## src/rtl/mmc1_serial_port.sv

```systemverilog
// -----------------------------------------------------------------------------
// mmc1_serial_port
//
// Front end of the MMC1 register file. It captures CPU writes to $8000-$FFFF
// and assembles the serial load sequence, which is D0 sent LSB first. Each
// completed sequence becomes one parallel register write for the bank-decode
// stage. A write with D7 set aborts the sequence and raises LOAD_RST.
//
// All state changes on the falling edge of CPU_M2. nRESET is asynchronous
// and active-low.
//
// Optional feature (macro MMC1_CONSEC_FILTER_EN):
//   When this macro is defined, the block ignores a write cycle that directly
//   follows another write cycle. Only the first write of a back-to-back burst
//   counts. This handles RMW double writes such as INC $8000.
//   When the macro is undefined, every write cycle is accepted.
//
// Parameters:
//   SHIFT_LEN    serial writes per register update (MMC1 = 5, range 2..8)
//
// Ports:
//   CPU_M2       in   CPU phi2; state updates on its falling edge
//   nRESET       in   asynchronous active-low reset
//   nCPU_ROMSEL  in   low = access to $8000-$FFFF
//   nCPU_RW      in   low = write
//   CPU_A14/A13  in   register select; taken only from the completing write
//   CPU_D0       in   serial data bit
//   CPU_D7       in   load-reset bit
//   REG_WE       out  one-period pulse; REG_SEL/REG_DATA valid
//   REG_SEL      out  {A14,A13}: 0 control, 1 CHR0, 2 CHR1, 3 PRG
//   REG_DATA     out  assembled value; bit 0 is the first serial write
//   LOAD_RST     out  one-period pulse on an accepted D7=1 write
//   SHIFT_CNT    out  number of accepted bits currently held
// -----------------------------------------------------------------------------
module mmc1_serial_port #(
    parameter int SHIFT_LEN = 5
) (
    input  logic                 CPU_M2,
    input  logic                 nRESET,
    input  logic                 nCPU_ROMSEL,
    input  logic                 nCPU_RW,
    input  logic                 CPU_A14,
    input  logic                 CPU_A13,
    input  logic                 CPU_D0,
    input  logic                 CPU_D7,
    output logic                 REG_WE,
    output logic [1:0]           REG_SEL,
    output logic [SHIFT_LEN-1:0] REG_DATA,
    output logic                 LOAD_RST,
    output logic [2:0]           SHIFT_CNT
);

    typedef enum logic {
        EMPTY,
        FILLING
    } state_t;

    localparam logic [2:0] LAST_CNT = 3'(SHIFT_LEN - 1);

    state_t                 state_q, state_d;
    // The shift register holds only the bits still pending. The completing
    // write supplies the final MSB directly, so SHIFT_LEN-1 bits are enough.
    logic [SHIFT_LEN-2:0]   shift_q, shift_d;
    logic [2:0]             cnt_q, cnt_d;
    logic                   we_q, we_d;
    logic                   rst_q, rst_d;
    logic [1:0]             sel_q, sel_d;
    logic [SHIFT_LEN-1:0]   data_q, data_d;

    logic                   write_cyc;
    logic                   accept;
    logic [SHIFT_LEN-1:0]   shift_in;

    assign write_cyc = ~nCPU_ROMSEL & ~nCPU_RW;

`ifdef MMC1_CONSEC_FILTER_EN
    // This flag is set by any write cycle of the previous M2 period, whether
    // that write was accepted or not. As a result, every write after the
    // first one in a burst stays filtered.
    logic prev_wr_q;

    always_ff @(negedge CPU_M2 or negedge nRESET) begin
        if (!nRESET) begin
            prev_wr_q <= 1'b0;
        end else begin
            prev_wr_q <= write_cyc;
        end
    end

    assign accept = write_cyc & ~prev_wr_q;
`else
    assign accept = write_cyc;
`endif

    // D0 enters at the top and everything moves one place toward bit 0.
    // On the last write this vector is the complete register value.
    assign shift_in = {CPU_D0, shift_q};

    always_ff @(negedge CPU_M2 or negedge nRESET) begin
        if (!nRESET) begin
            state_q <= EMPTY;
            shift_q <= '0;
            cnt_q   <= 3'd0;
            we_q    <= 1'b0;
            rst_q   <= 1'b0;
            sel_q   <= 2'd0;
            data_q  <= '0;
        end else begin
            state_q <= state_d;
            shift_q <= shift_d;
            cnt_q   <= cnt_d;
            we_q    <= we_d;
            rst_q   <= rst_d;
            sel_q   <= sel_d;
            data_q  <= data_d;
        end
    end

    always_comb begin
        state_d = state_q;
        shift_d = shift_q;
        cnt_d   = cnt_q;
        we_d    = 1'b0;
        rst_d   = 1'b0;
        sel_d   = sel_q;
        data_d  = data_q;

        if (accept) begin
            if (CPU_D7) begin
                // D7 has priority over completion, even on the would-be last write.
                state_d = EMPTY;
                shift_d = '0;
                cnt_d   = 3'd0;
                rst_d   = 1'b1;
            end else if (state_q == FILLING && cnt_q == LAST_CNT) begin
                state_d = EMPTY;
                shift_d = '0;
                cnt_d   = 3'd0;
                we_d    = 1'b1;
                sel_d   = {CPU_A14, CPU_A13};
                data_d  = shift_in;
            end else begin
                state_d = FILLING;
                shift_d = shift_in[SHIFT_LEN-1:1];
                cnt_d   = cnt_q + 3'd1;
            end
        end
    end

    assign REG_WE    = we_q;
    assign LOAD_RST  = rst_q;
    assign REG_SEL   = sel_q;
    assign REG_DATA  = data_q;
    assign SHIFT_CNT = cnt_q;

endmodule
```

## config.mk

```make
export PLATFORM = asap7
export DESIGN_NAME = mmc1_serial_port
export DESIGN_NICKNAME = d
export VERILOG_FILES = /design/src/rtl/mmc1_serial_port.sv
export SDC_FILE = /design/constraint.sdc
export NUM_CORES = 1
export LEC_CHECK = 0
export BUFFER_PORTS_ARGS = -buffer_cell BUFx2_ASAP7_75t_R
export CAP_MARGIN = 20
export CELL_PAD_IN_SITES_DETAIL_PLACEMENT = 1
export CELL_PAD_IN_SITES_GLOBAL_PLACEMENT = 2
export CORE_MARGIN = 0.5
export CORE_UTILIZATION = 31
export CORNER = BC
export DETAILED_ROUTE_END_ITERATION = 7
export PLACE_DENSITY = 0.83
export SETUP_SLACK_MARGIN = 50.0
export SLEW_MARGIN = 20
export SYNTH_ARGS = -nofsm -noshare
export SYNTH_HDL_FRONTEND = slang
export SYNTH_SLANG_ARGS = --single-unit
```

## constraint.sdc

```tcl
# times in ps, capacitances in fF
create_clock -name CPU_M2 -period 150 [get_ports CPU_M2]
set_clock_uncertainty 20 [all_clocks]
set_input_delay 30 -clock CPU_M2 [delete_from_list [all_inputs] [get_ports CPU_M2]]
set_output_delay 30 -clock CPU_M2 [all_outputs]
set_load 5 [all_outputs]
```

## asap7_excerpts/config.mk

```make
# From asap7/config.mk (excerpt)
# The design's config.mk overrides what is set with ?=.
export DONT_USE_CELLS          = *x1p*_ASAP7* *xp*_ASAP7*
export DONT_USE_CELLS          += SDF* ICG*
export IO_PLACER_H             ?= M4
export IO_PLACER_V             ?= M5
export MIN_ROUTING_LAYER       ?= M2
export MIN_CLK_ROUTING_LAYER   ?= M4
export MAX_ROUTING_LAYER       ?= M7
```

## asap7_excerpts/tech.lef

```lef
# From asap7/lef/asap7_tech_1x_201209.lef (excerpt)
LAYER M1
  TYPE ROUTING ;
  DIRECTION VERTICAL ;
  PITCH 0.036 ;
  WIDTH 0.018 ;
END M1
LAYER M2
  TYPE ROUTING ;
  DIRECTION HORIZONTAL ;
  WIDTH 0.018 ;
  PITCH 0.045 0.036 ;
END M2
LAYER M3
  TYPE ROUTING ;
  DIRECTION VERTICAL ;
  PITCH 0.036 ;
  WIDTH 0.018 ;
END M3
LAYER M4
  TYPE ROUTING ;
  DIRECTION HORIZONTAL ;
  PITCH 0.048 ;
  WIDTH 0.024 ;
END M4
LAYER M5
  TYPE ROUTING ;
  DIRECTION VERTICAL ;
  PITCH 0.048 ;
  WIDTH 0.024 ;
END M5
LAYER M6
  TYPE ROUTING ;
  DIRECTION HORIZONTAL ;
  PITCH 0.064 ;
  WIDTH 0.032 ;
END M6
LAYER M7
  TYPE ROUTING ;
  DIRECTION VERTICAL ;
  PITCH 0.064 ;
  WIDTH 0.032 ;
  TYPE ROUTING ;
  DIRECTION VERTICAL ;
END M7
# From asap7/lef/asap7sc7p5t_28_R_1x_220121a.lef (excerpt)
SITE asap7sc7p5t
  CLASS CORE ;
  SIZE 0.054 BY 0.270 ;
END asap7sc7p5t
```

## asap7_excerpts/setRC.tcl

```tcl
# From asap7/setRC.tcl (excerpt)
# kohm/um and fF/um, for estimates until the routed wires are extracted.
set_layer_rc -layer M2 -resistance 4.62311E-02 -capacitance 1.84542E-01
set_layer_rc -layer M3 -resistance 3.63251E-02 -capacitance 1.53955E-01
set_layer_rc -layer M4 -resistance 2.03083E-02 -capacitance 1.89434E-01
set_layer_rc -layer M5 -resistance 1.93005E-02 -capacitance 1.71593E-01
set_layer_rc -layer M6 -resistance 1.18619E-02 -capacitance 1.76146E-01
set_layer_rc -layer M7 -resistance 1.25311E-02 -capacitance 1.47030E-01
set_wire_rc -signal -resistance 3.23151E-02 -capacitance 1.73323E-01
set_wire_rc -clock -resistance 5.13971E-02 -capacitance 1.44549E-01
```

## asap7_excerpts/cells.lib

```liberty
/* Excerpt of the cell library that the flow read, with its values unchanged. Cells: for some kinds
   of gate, the type with the most total area after synthesis of run 1. The tables are samples, cut
   to their first index points. All files have the units and conditions of the first. Everything
   else is left out. */
/* asap7/lib/NLDM/asap7sc7p5t_AO_RVT_FF_nldm_211120.lib.gz */
library (asap7sc7p5t_AO_RVT_FF_nldm_211120) {
  delay_model : table_lookup;
  capacitive_load_unit (1,ff);
  leakage_power_unit : "1pW";
  time_unit : "1ps";
  voltage_unit : "1V";
  nom_temperature : 0;
  nom_voltage : 0.77;
  operating_conditions (PVT_0P77V_0C) {
    process : 1;
    temperature : 0;
    voltage : 0.77;
  }
  cell (AOI21x1_ASAP7_75t_R) {
    area : 0.11664;
    leakage_power () {
      value : 80.7926;
    }
    pin (Y) {
      direction : output;
      function : "(!A1 * !B) + (!A2 * !B)";
      max_capacitance : 23.04;
    }
    pin (A1) {
      direction : input;
      capacitance : 1.23979;
    }
    pin (A2) {
      direction : input;
      capacitance : 1.08977;
    }
    pin (B) {
      direction : input;
      capacitance : 1.24162;
    }
  }
}
/* asap7/lib/NLDM/asap7sc7p5t_INVBUF_RVT_FF_nldm_220122.lib.gz */
library (asap7sc7p5t_INVBUF_RVT_FF_nldm_211120) {
  cell (INVx1_ASAP7_75t_R) {
    area : 0.04374;
    leakage_power () {
      value : 32.6162;
    }
    pin (Y) {
      direction : output;
      function : "!A";
      max_capacitance : 46.08;
    }
    pin (A) {
      direction : input;
      capacitance : 0.683716;
    }
  }
}
/* asap7/lib/NLDM/asap7sc7p5t_OA_RVT_FF_nldm_211120.lib.gz */
library (asap7sc7p5t_OA_RVT_FF_nldm_211120) {
  cell (OA21x2_ASAP7_75t_R) {
    area : 0.10206;
    leakage_power () {
      value : 118.393;
    }
    pin (Y) {
      direction : output;
      function : "(A1 * B) + (A2 * B)";
      max_capacitance : 92.16;
    }
    pin (A1) {
      direction : input;
      capacitance : 0.618357;
    }
    pin (A2) {
      direction : input;
      capacitance : 0.64849;
    }
    pin (B) {
      direction : input;
      capacitance : 0.636321;
    }
  }
}
/* asap7/lib/NLDM/asap7sc7p5t_SIMPLE_RVT_FF_nldm_211120.lib.gz */
library (asap7sc7p5t_SIMPLE_RVT_FF_nldm_250407) {
  cell (AND2x2_ASAP7_75t_R) {
    area : 0.08748;
    cell_leakage_power : 91.3895;
    leakage_power () {
      value : 91.3895;
    }
    pin (Y) {
      direction : output;
      function : "(A * B)";
      max_capacitance : 92.16;
    }
    pin (A) {
      direction : input;
      capacitance : 0.565527;
    }
    pin (B) {
      direction : input;
      capacitance : 0.577011;
    }
  }
}
/* asap7/lib/NLDM/asap7sc7p5t_SEQ_RVT_FF_nldm_220123.lib */
library (asap7sc7p5t_SEQ_RVT_FF_nldm_220123) {
  power_lut_template (passive_power_template_7x1) {
    variable_1 : input_transition_time;
  }
  cell (DFFASRHQNx1_ASAP7_75t_R) {
    area : 0.37908;
    leakage_power () {
      value : 190.671;
    }
    pin (QN) {
      direction : output;
      function : "IQN";
      max_capacitance : 46.08;
    }
    pin (CLK) {
      direction : input;
      capacitance : 0.503152;
      internal_power () {
        when : "(!D * !RESETN * !SETN * !QN)";
        rise_power (passive_power_template_7x1) {
          index_1 ("5, 10");
          values ( \
            "0.3345, 0.32966" \
          );
        }
      }
    }
    pin (D) {
      direction : input;
      capacitance : 0.623429;
    }
    pin (RESETN) {
      direction : input;
      capacitance : 0.802909;
    }
    pin (SETN) {
      direction : input;
      capacitance : 1.16446;
    }
    ff (IQN,IQNN) {
      clear : "!SETN";
      clocked_on : "CLK";
      next_state : "!D";
      preset : "!RESETN";
    }
  }
}
```

* Use of the excerpt's cells after synthesis of run 1
** Cells by type
- DFFASRHQNx1 :: number 17, area 6.444 µm²
- AND2x2 :: number 8, area 0.700 µm²
- INVx1 :: number 14, area 0.612 µm²
- OA21x2 :: number 5, area 0.510 µm²
- AOI21x1 :: number 4, area 0.467 µm²
- types not in the excerpt (12) :: number 29, area 2.799 µm²
- total :: number 77, area 11.533 µm²

==> results of run 1 <==
worst register-to-register path, stage delays in order, from the launching register on:
cell and delay, ps:
DFFASRHQNx1 47, INVx2 10, BUFx3 15, OR5x1 34, BUFx6f 18, AND2x4 16, AOI21x1 8
worst max path at each step:
| stage | depth (start not counted) | start | slack [ps] | to |
|---|---|---|---|---|
| 3_5_place_dp | 6 | nCPU_ROMSEL | -102 | REG_DATA[0] |
| 2_1_floorplan | 5 | nCPU_ROMSEL | -85 | REG_DATA[4] |
| 5_1_grt | 2 | SHIFT_CNT[1] | -101 | SHIFT_CNT[1] |
| 4_1_cts | 2 | SHIFT_CNT[1] | -92 | SHIFT_CNT[1] |
| 3_3_place_gp | 6 | nCPU_ROMSEL | -100 | REG_DATA[0] |
| 6_report | 2 | SHIFT_CNT[1] | -94 | SHIFT_CNT[1] |
cell families after synthesis:
logic type	after synthesis	share of synthesized area, %
compound gates	17	16.1
other cells	1	0.379
flops	17	55.9
buf+inv	16	7.46
simple gates	26	20.2
metrics by stage:
stage / std cells / power [mW] / TNS, ps / hold slack [ps] / setup slack [ps]
final: 207 / 0.945 / -1724 / 19.8 / -93.9
after global placement: 172 / 0.633 / -1889 / 20.2 / -100
after CTS: 200 / 0.902 / -1637 / 20.1 / -92.2
after global routing: 207 / 0.982 / -1770 / 21.9 / -101
after detailed placement: 172 / 0.637 / -1916 / 20.1 / -102
after floorplan: 93 / 0.509 / -1410 / 18.5 / -85.2
routing by layer:
layer	vias to the layer above	share of wire [%]	track usage (%)	wire, um
M1	398	-	-	-
M2	542	33	12.8	97
M3	48	56	15.9	163
M4	19	6.5	3.46	19
M5	0	3.8	4.84	11
M6	0	0	0	0
M7	-	0	0	0
layout make-up:
class / instances / area, sq um
timing repair buffer: 51 / 5.88
tie: 17 / 0.744
multi-input combinational: 43 / 4.58
fill: 263 / 15.2
clock inverter: 18 / 0.787
clock buffer: 3 / 0.219
tap: 44 / 1.28
sequential: 17 / 6.44
inverter: 14 / 0.831
layout by cell type (no fill, tap or decap), types with 4 or more instances in the layout:
cell / synthesis / routed
INVx2: 0 / 11
OAI21x1: 4 / 4
TIEHIx1: 1 / 17
BUFx6f: 1 / 19
AND2x2: 8 / 4
INVx1: 14 / 20
DFFASRHQNx1: 17 / 17
AND2x4: 0 / 4
AOI21x1: 4 / 4
OR3x1: 5 / 5
BUFx2: 0 / 6
BUFx3: 0 / 27
OA21x2: 5 / 5
what timing repair did:
action                     4_1_cts  5_1_grt
pin swaps                       11        6
gates resized for setup         57        4
setup buffers                    8        7
setup endpoints to repair       44       29
sequential cells by signal, indices dropped and copies added, names as in the netlist:
signal     flops
REG_SEL        2
state_q        1
SHIFT_CNT      3
LOAD_RST       1
shift_q        4
REG_WE         1
REG_DATA       5
power by group:
group          switching (mW)  internal [mW]
clock                   0.105         0.0542
combinational           0.218          0.309
sequential             0.0387          0.219
==> results.yml, run 1 <==
critical_path:
  r2r-end: "REG_DATA[0]"
  worstPathArrival_ps: 194
  start_kind: "flip-flop"
  cp-end-kind: "primary output"
  max_stage_delay_ps: 48
  reg2reg_depth: 6
  path_class: "flip-flop to primary output"
  worst-path-buf-inv: 2
  critPathTopFamily: "flip-flops"
  cp_cell_sequence: "INVx2 > BUFx6f"
  slowest_stage: "DFFASRHQNx1"
  r2r_setup_slack_ps: -37
  crit_fanout: 2
  required_ps: 100
  r2r-start: "SHIFT_CNT[1]"
global_route:
  grt-ovfl-total: 0
  grt_first_pass_wirelength_um: 455
  grt_pass1_vias: 1126
  grt_max_degree: 18
  grt.total_usage_pct: 7.52
floorplan:
  die_w_um: 7.10
  start_util_pct: 32.1
  io_pins: 20
  die_y_um: 7.10
  dieArea_sq_um: 50.4
  core_sq_um: 35.9
  num_rows: 22
hold_path:
  hold_path_end: "shift_q[0]"
  min_delay_path_depth: 1
  min_from: "shift_q[0]"
  hold_path.class: "flip-flop to flip-flop"
run_status:
  status: "finished, violations left"
  failed_checks: "negative setup slack"
synth:
  ys_types: 17
  synth_most_common_cell: "DFFASRHQNx1"
  synth_flop_cell: "DFFASRHQNx1"
  synth_top_area_share_pct: 55.9
  syn_inst: 77
  yosys-top-cells-area: "DFFASRHQNx1 (56%), AND2x2 (6.1%), INVx1 (5.3%)"
  netlist_area_sq_um: 11.5
  ys_top_cells_by_count: "DFFASRHQNx1 (17), INVx1 (14), AND2x2 (8), OA21x2 (5), OR3x1 (5)"
  ys_seq_area_share_pct: 55.9
  syn_area_per_cell_sq_um: 0.150
  ys_warn_count: 1
  synthArstFlopShare_pct: 100
  ys_ff_latch: 17
  yosysTopAreaCell: "DFFASRHQNx1"
sta:
  hold_violations: 0
  rsz0062_at_grt: "true"
  worst_slew_pin_slew_ps: 45.0
  maxSlewViolCount: 0
  setup_violations: 29
  relSlewSlack_pct: 85.9
  setup_ws_ps: -93.9
finish:
  fin_area_sq_um: 20.8
  syn_to_final_growth_pct: 80.0
  drive_gt1_share_pct: 52.1
  num_antenna_cells: 0
  nets: 172
  finish.utilization_pct: 57.8
place:
  place_area_sq_um: 16.6
  dp_hpwl_um: 174
  finalWeightedCongestion: 0.471
  port_buffers: 19
clock_network:
  cts_sinks: 17
  cts_tree: "done"
  clkTransAtPathRegs_ps: 11
  hold_buffers: 0
  htreeDepth: 1
  clock_path_buffers: 2
  cts-buffers-inserted: 3
  clock_latency_ps: 44
  cts_root_buf: "BUFx2"
route:
  vias: 1007
  drtIter0Drc: 6
  drc: 0
  wirelength_um: 291
  drtAntennaViolNets: 0
  firstDrtPassIters: 2
  via_per_inst: 4.86
  wl_per_cell_um: 1.41
run:
  maxCapViolations: 0
power:
  power_density_mw_per_mm2: 45500
  leakage_nw: 12.2
  vdd_drop_max_uv: 10200
No activity file was read; power rests on OpenSTA's default activity.
==> inputs of run 2 (changes only) <==
Settings changed: PLACE_DENSITY 0.83 to unset, PLACE_DENSITY_LB_ADDON set to 0.1.
==> run 2 against run 1 <==
Against the previous run:
- the flow still finishes with violations (negative setup slack)
- clock power grew 3%
- count of clock-buffer cells in the layout is the same
- sequential power barely moved
- critical endpoint is now SHIFT_CNT[2]
- largest power group unchanged
==> results.yml, run 2 (synthesis results as in run 1) <==
place:
  dp_hpwl_um: 166
  placedCellCount: 172
  finalWeightedCongestion: 0.473
  port_buffers: 19
clock_network:
  hold_buffers: 0
  cts_tree: "done"
  cts_root_buf: "BUFx2"
  clock_latency_ps: 45
  htreeDepth: 1
  clock_path_buffers: 2
  cts-buffers-inserted: 3
  cts_sinks: 17
  clkTransAtPathRegs_ps: 10
run:
  maxCapViolations: 0
critical_path:
  worstPathArrival_ps: 193
  cp-end-kind: "primary output"
  r2r-start: "SHIFT_CNT[0]"
  path_class: "flip-flop to primary output"
  r2r_setup_slack_ps: -55
  start_kind: "flip-flop"
  crit_fanout: 2
  r2r-end: "REG_DATA[1]"
  reg2reg_depth: 8
  required_ps: 100
floorplan:
  die_w_um: 7.10
  start_util_pct: 32.1
  num_rows: 22
  dieArea_sq_um: 50.4
  core_sq_um: 35.9
  io_pins: 20
  die_y_um: 7.10
finish:
  multi_input_area_sq_um: 4.69
  fillCellCount: 291
  register_area_sq_um: 6.44
  syn_to_final_growth_pct: 83.7
  num_antenna_cells: 0
  final_cell_mix: "BUFx3 (30), INVx1 (19), BUFx6f (19)"
  fin_cells: 210
  final_common_cell: "BUFx3"
  drive_gt1_share_pct: 54.2
  nets: 175
  largest_reg_flops: 5
power:
  power_density_mw_per_mm2: 46000
  p_switching_mw: 0.368
  leakage_nw: 12.7
  combPwrFrac_pct: 56.6
  internal-power_mw: 0.606
  switching_share_pct: 37.8
  power_mw: 0.974
  pwr-share-clk_pct: 17.0
  vdd_drop_max_uv: 11200
  p_seq_share_pct: 26.4
sta:
  rsz0062_at_grt: "true"
  setup_violations: 28
  setup_ws_ps: -93.3
  worst_slew_pin_slew_ps: 41.1
  hold_violations: 0
  relSlewSlack_pct: 87.2
  maxSlewViolCount: 0
hold_path:
  hold_path.class: "flip-flop to flip-flop"
  min_delay_path_depth: 1
  hold_path_end: "shift_q[0]"
  min_from: "shift_q[0]"
run_status:
  failed_checks: "negative setup slack"
  status: "finished, violations left"
global_route:
  grt_pass1_vias: 1069
  grt_max_degree: 18
  grt.total_usage_pct: 6.72
  grt_first_pass_wirelength_um: 409
  grt-ovfl-total: 0
route:
  drtIter0Drc: 12
  vias: 1002
  wirelength_um: 250
  firstDrtPassIters: 3
  drtAntennaViolNets: 0
  drc: 0
  via_per_inst: 4.77
  wl_per_cell_um: 1.19
## run 2: what timing repair did
action | CTS | global route
pin swaps | 12 | 5
setup buffers | 9 | 9
resized for setup | 55 | 8
endpoints found under the setup margin | 45 | 29
## run 2: routing by layer
| layer | track usage [%] | share of wire (%) | vias to the layer above | wire length, um |
|---|---|---|---|---|
| M1 | - | - | 404 | - |
| M6 | 0 | 0 | 0 | 0 |
| M7 | 0 | 0 | - | 0 |
| M3 | 12.9 | 48 | 42 | 119 |
| M2 | 13.1 | 40 | 535 | 100 |
| M4 | 2.70 | 6.0 | 21 | 15 |
| M5 | 4.57 | 6.0 | 0 | 15 |
## run 2: power by group through the flow
stage / logic (mW) / clock network, mW / registers, mW
after floorplan: 0.209 / 0.0358 / 0.265
after global placement: 0.343 / 0.0358 / 0.260
after detailed placement: 0.344 / 0.0358 / 0.261
after CTS: 0.487 / 0.168 / 0.260
after global routing: 0.570 / 0.183 / 0.261
final: 0.551 / 0.165 / 0.257
## run 2: worst max path at each step
stage                 startpoint  slack (ps)           end
finish              SHIFT_CNT[2]         -93  SHIFT_CNT[2]
global placement         nCPU_RW        -102   REG_DATA[3]
CTS                 SHIFT_CNT[2]         -93  SHIFT_CNT[2]
global route        SHIFT_CNT[2]         -97  SHIFT_CNT[2]
detailed placement       nCPU_RW        -103   REG_DATA[1]
floorplan            nCPU_ROMSEL         -85   REG_DATA[4]
## run 2: cell type report
type	count	area share [%]
tie cells	17	3.51
repair buffers	54	29.0
flip-flops and latches	17	30.4
clock buffers	3	1.03
clock inverters	18	3.85
well taps	44	6.06
multi-input cells	43	22.2
inverters	14	3.99
## run 2: metrics by stage
stage / cell area [sq um] / hold slack, ps / utilization, % / TNS, ps / setup slack (ps)
2_1_floorplan: 12.5 / 18.5 / - / -1410 / -85.2
3_3_place_gp: 16.6 / 20.1 / 46.2 / -1927 / -102
4_1_cts: 20.1 / 20.5 / 55.9 / -1636 / -93.1
6_report: 21.2 / 19.7 / 59.0 / -1668 / -93.3
5_1_grt: 21.2 / 20.9 / 59.0 / -1743 / -97.0
3_5_place_dp: 16.6 / 20.4 / 46.2 / -1946 / -103
## run 2: worst max-delay path, stage by stage (launching register included)
cell,delay [ps]
DFFASRHQNx1,44
INVx1,12
BUFx3,18
==> inputs of run 3 (changes only) <==
Settings changed: CORE_MARGIN 0.5 to unset, SLEW_MARGIN 20 to unset.
==> run 3 against run 2 <==
Against the previous run:
- the run still ends with negative setup slack unresolved
- combinational power down 5.8%
- setup slack better by 0.28 ps
- power fell by 3.4%
- global-route usage down 1.8 points
- routed wire length shrank 3.2%
- hold slack better by 1.1 ps
- clock power about the same
- non-clock buffer count decreased by 5
- register-to-register slack better by 13 ps
- highest routed layer unchanged
==> results.yml, run 3 (synthesis results as in run 1) <==
finish:
  syn_to_final_growth_pct: 79.3
  drive_gt1_share_pct: 52.8
  final_cell_mix: "BUFx3 (25), INVx1 (19), BUFx6f (19)"
  nets: 170
  num_antenna_cells: 0
  largest_reg_flops: 5
  fin_area_sq_um: 20.7
  final_common_cell: "BUFx3"
run_status:
  status: "finished, violations left"
  failed_checks: "negative setup slack"
place:
  dp_hpwl_um: 173
  place_ws_ps: -100
  finalWeightedCongestion: 0.460
  port_buffers: 19
  place_area_sq_um: 16.6
route:
  via_per_inst: 4.83
  wl_per_cell_um: 1.18
  vias: 991
  drtAntennaViolNets: 0
  drtIter0Drc: 19
  wirelength_um: 242
  firstDrtPassIters: 2
  drc: 0
critical_path:
  crit_fanout: 2
  cp_num_cells: 2
  endpoint: "SHIFT_CNT[2]"
  path_class: "flip-flop to primary output"
  r2r-start: "SHIFT_CNT[1]"
  slowest_stage: "DFFASRHQNx1"
  max_stage_delay_ps: 43
  critPathTopFamily: "flip-flops"
  cp_cell_sequence: "INVx1 > BUFx3"
  r2r_setup_slack_ps: -42
  reg2reg_depth: 7
  worst-path-buf-inv: 2
  start_kind: "flip-flop"
  worstPathArrival_ps: 193
  r2r-end: "REG_SEL[1]"
  required_ps: 100
  cp-startpoint: "SHIFT_CNT[2]"
  cp-end-kind: "primary output"
power:
  pwr-share-clk_pct: 17.5
  internal-power_mw: 0.582
  power_mw: 0.940
  combPwrFrac_pct: 55.2
  power_density_mw_per_mm2: 45500
  vdd_drop_max_uv: 10900
  p_seq_share_pct: 27.4
  p_switching_mw: 0.358
  switching_share_pct: 38.1
  leakage_nw: 12.1
run:
  maxCapViolations: 0
global_route:
  grt-ovfl-total: 0
  grt.total_usage_pct: 4.91
  grt_first_pass_wirelength_um: 420
  grt_max_degree: 18
  grt_pass1_vias: 1042
sta:
  setup_ws_ps: -93.0
  worst_slew_pin_slew_ps: 40.4
  setup_violations: 29
  relSlewSlack_pct: 87.4
  hold_violations: 0
  maxSlewViolCount: 0
  rsz0062_at_grt: "true"
floorplan:
  dieArea_sq_um: 65.6
  core_sq_um: 35.9
  io_pins: 20
  die_y_um: 8.10
  die_w_um: 8.10
  num_rows: 22
  start_util_pct: 32.1
clock_network:
  cts_root_buf: "BUFx2"
  cts-buffers-inserted: 3
  htreeDepth: 1
  hold_buffers: 0
  cts_sinks: 17
  cts_tree: "done"
  clkTransAtPathRegs_ps: 11
  clock_path_buffers: 2
  clock_latency_ps: 44
hold_path:
  hold_path.class: "flip-flop to flip-flop"
run 3: cell types whose count changed in the layout (fill, tap and decap cells not counted):
cell / before / now
AND2x4: 5 / 4
AND2x2: 3 / 4
BUFx3: 30 / 25
INVx6: 1 / 0
INVx5: 0 / 1
run 3: per-stage QoR:
step	hold WS, ps	setup TNS [ps]	utilization [%]	cells
after floorplan	18.5	-1410	-	93
after global placement	20.9	-1892	46.1	171
after detailed placement	20.9	-1916	46.1	171
after CTS	20.9	-1640	55.5	198
after global routing	21.5	-1725	57.5	205
final	20.8	-1682	57.5	205
run 3: power groups by stage:
| stage | sequential [mW] | clock (mW) | combinational (mW) |
|---|---|---|---|
| 2_1_floorplan | 0.265 | 0.0358 | 0.209 |
| 3_3_place_gp | 0.259 | 0.0358 | 0.339 |
| 3_5_place_dp | 0.260 | 0.0358 | 0.340 |
| 4_1_cts | 0.260 | 0.167 | 0.477 |
| 5_1_grt | 0.260 | 0.180 | 0.538 |
| 6_report | 0.257 | 0.164 | 0.519 |
run 3: routing by layer:
| metal | share of wire (%) | routed length (um) | global-route usage (%) |
|---|---|---|---|
| M7 | 0 | 0 | 0 |
| M6 | 0 | 0 | 0 |
| M5 | 5.4 | 13 | 3.08 |
| M4 | 9.1 | 22 | 2.56 |
| M3 | 48 | 116 | 8.93 |
| M2 | 37 | 89 | 9.84 |
run 3: cell type report:
cell class / count / area (sq um)
clock buffers: 3 / 0.219
repair buffers: 49 / 5.70
flip-flops and latches: 17 / 6.44
well taps: 44 / 1.28
clock inverters: 18 / 0.816
fillers: 282 / 15.3
tie cells: 17 / 0.744
multi-input cells: 43 / 4.64
inverters: 14 / 0.831
run 3: worst register-to-register path, delay by kind of cell (launching register included):
family | cells | stage delay [ps]
flops | 1 | 44
buf+inv | 5 | 62
compound gates | 1 | 16
simple gates | 1 | 34
run 3: how the worst min path moves through the flow:
stage | from | end | slack, ps | cells after the start
after detailed placement | shift_q[0] | shift_q[0] | 21 | 1
after global routing | shift_q[0] | shift_q[0] | 22 | 1
final | shift_q[3] | REG_DATA[3] | 21 | 1
after floorplan | shift_q[0] | shift_q[0] | 19 | 1
after CTS | shift_q[3] | REG_DATA[3] | 21 | 1
after global placement | shift_q[0] | shift_q[0] | 21 | 1
run 3: repair_timing:
action,CTS,global route
resized for setup,57,3
setup buffers,7,7
pin swaps,8,4
endpoints found under the setup margin,43,29
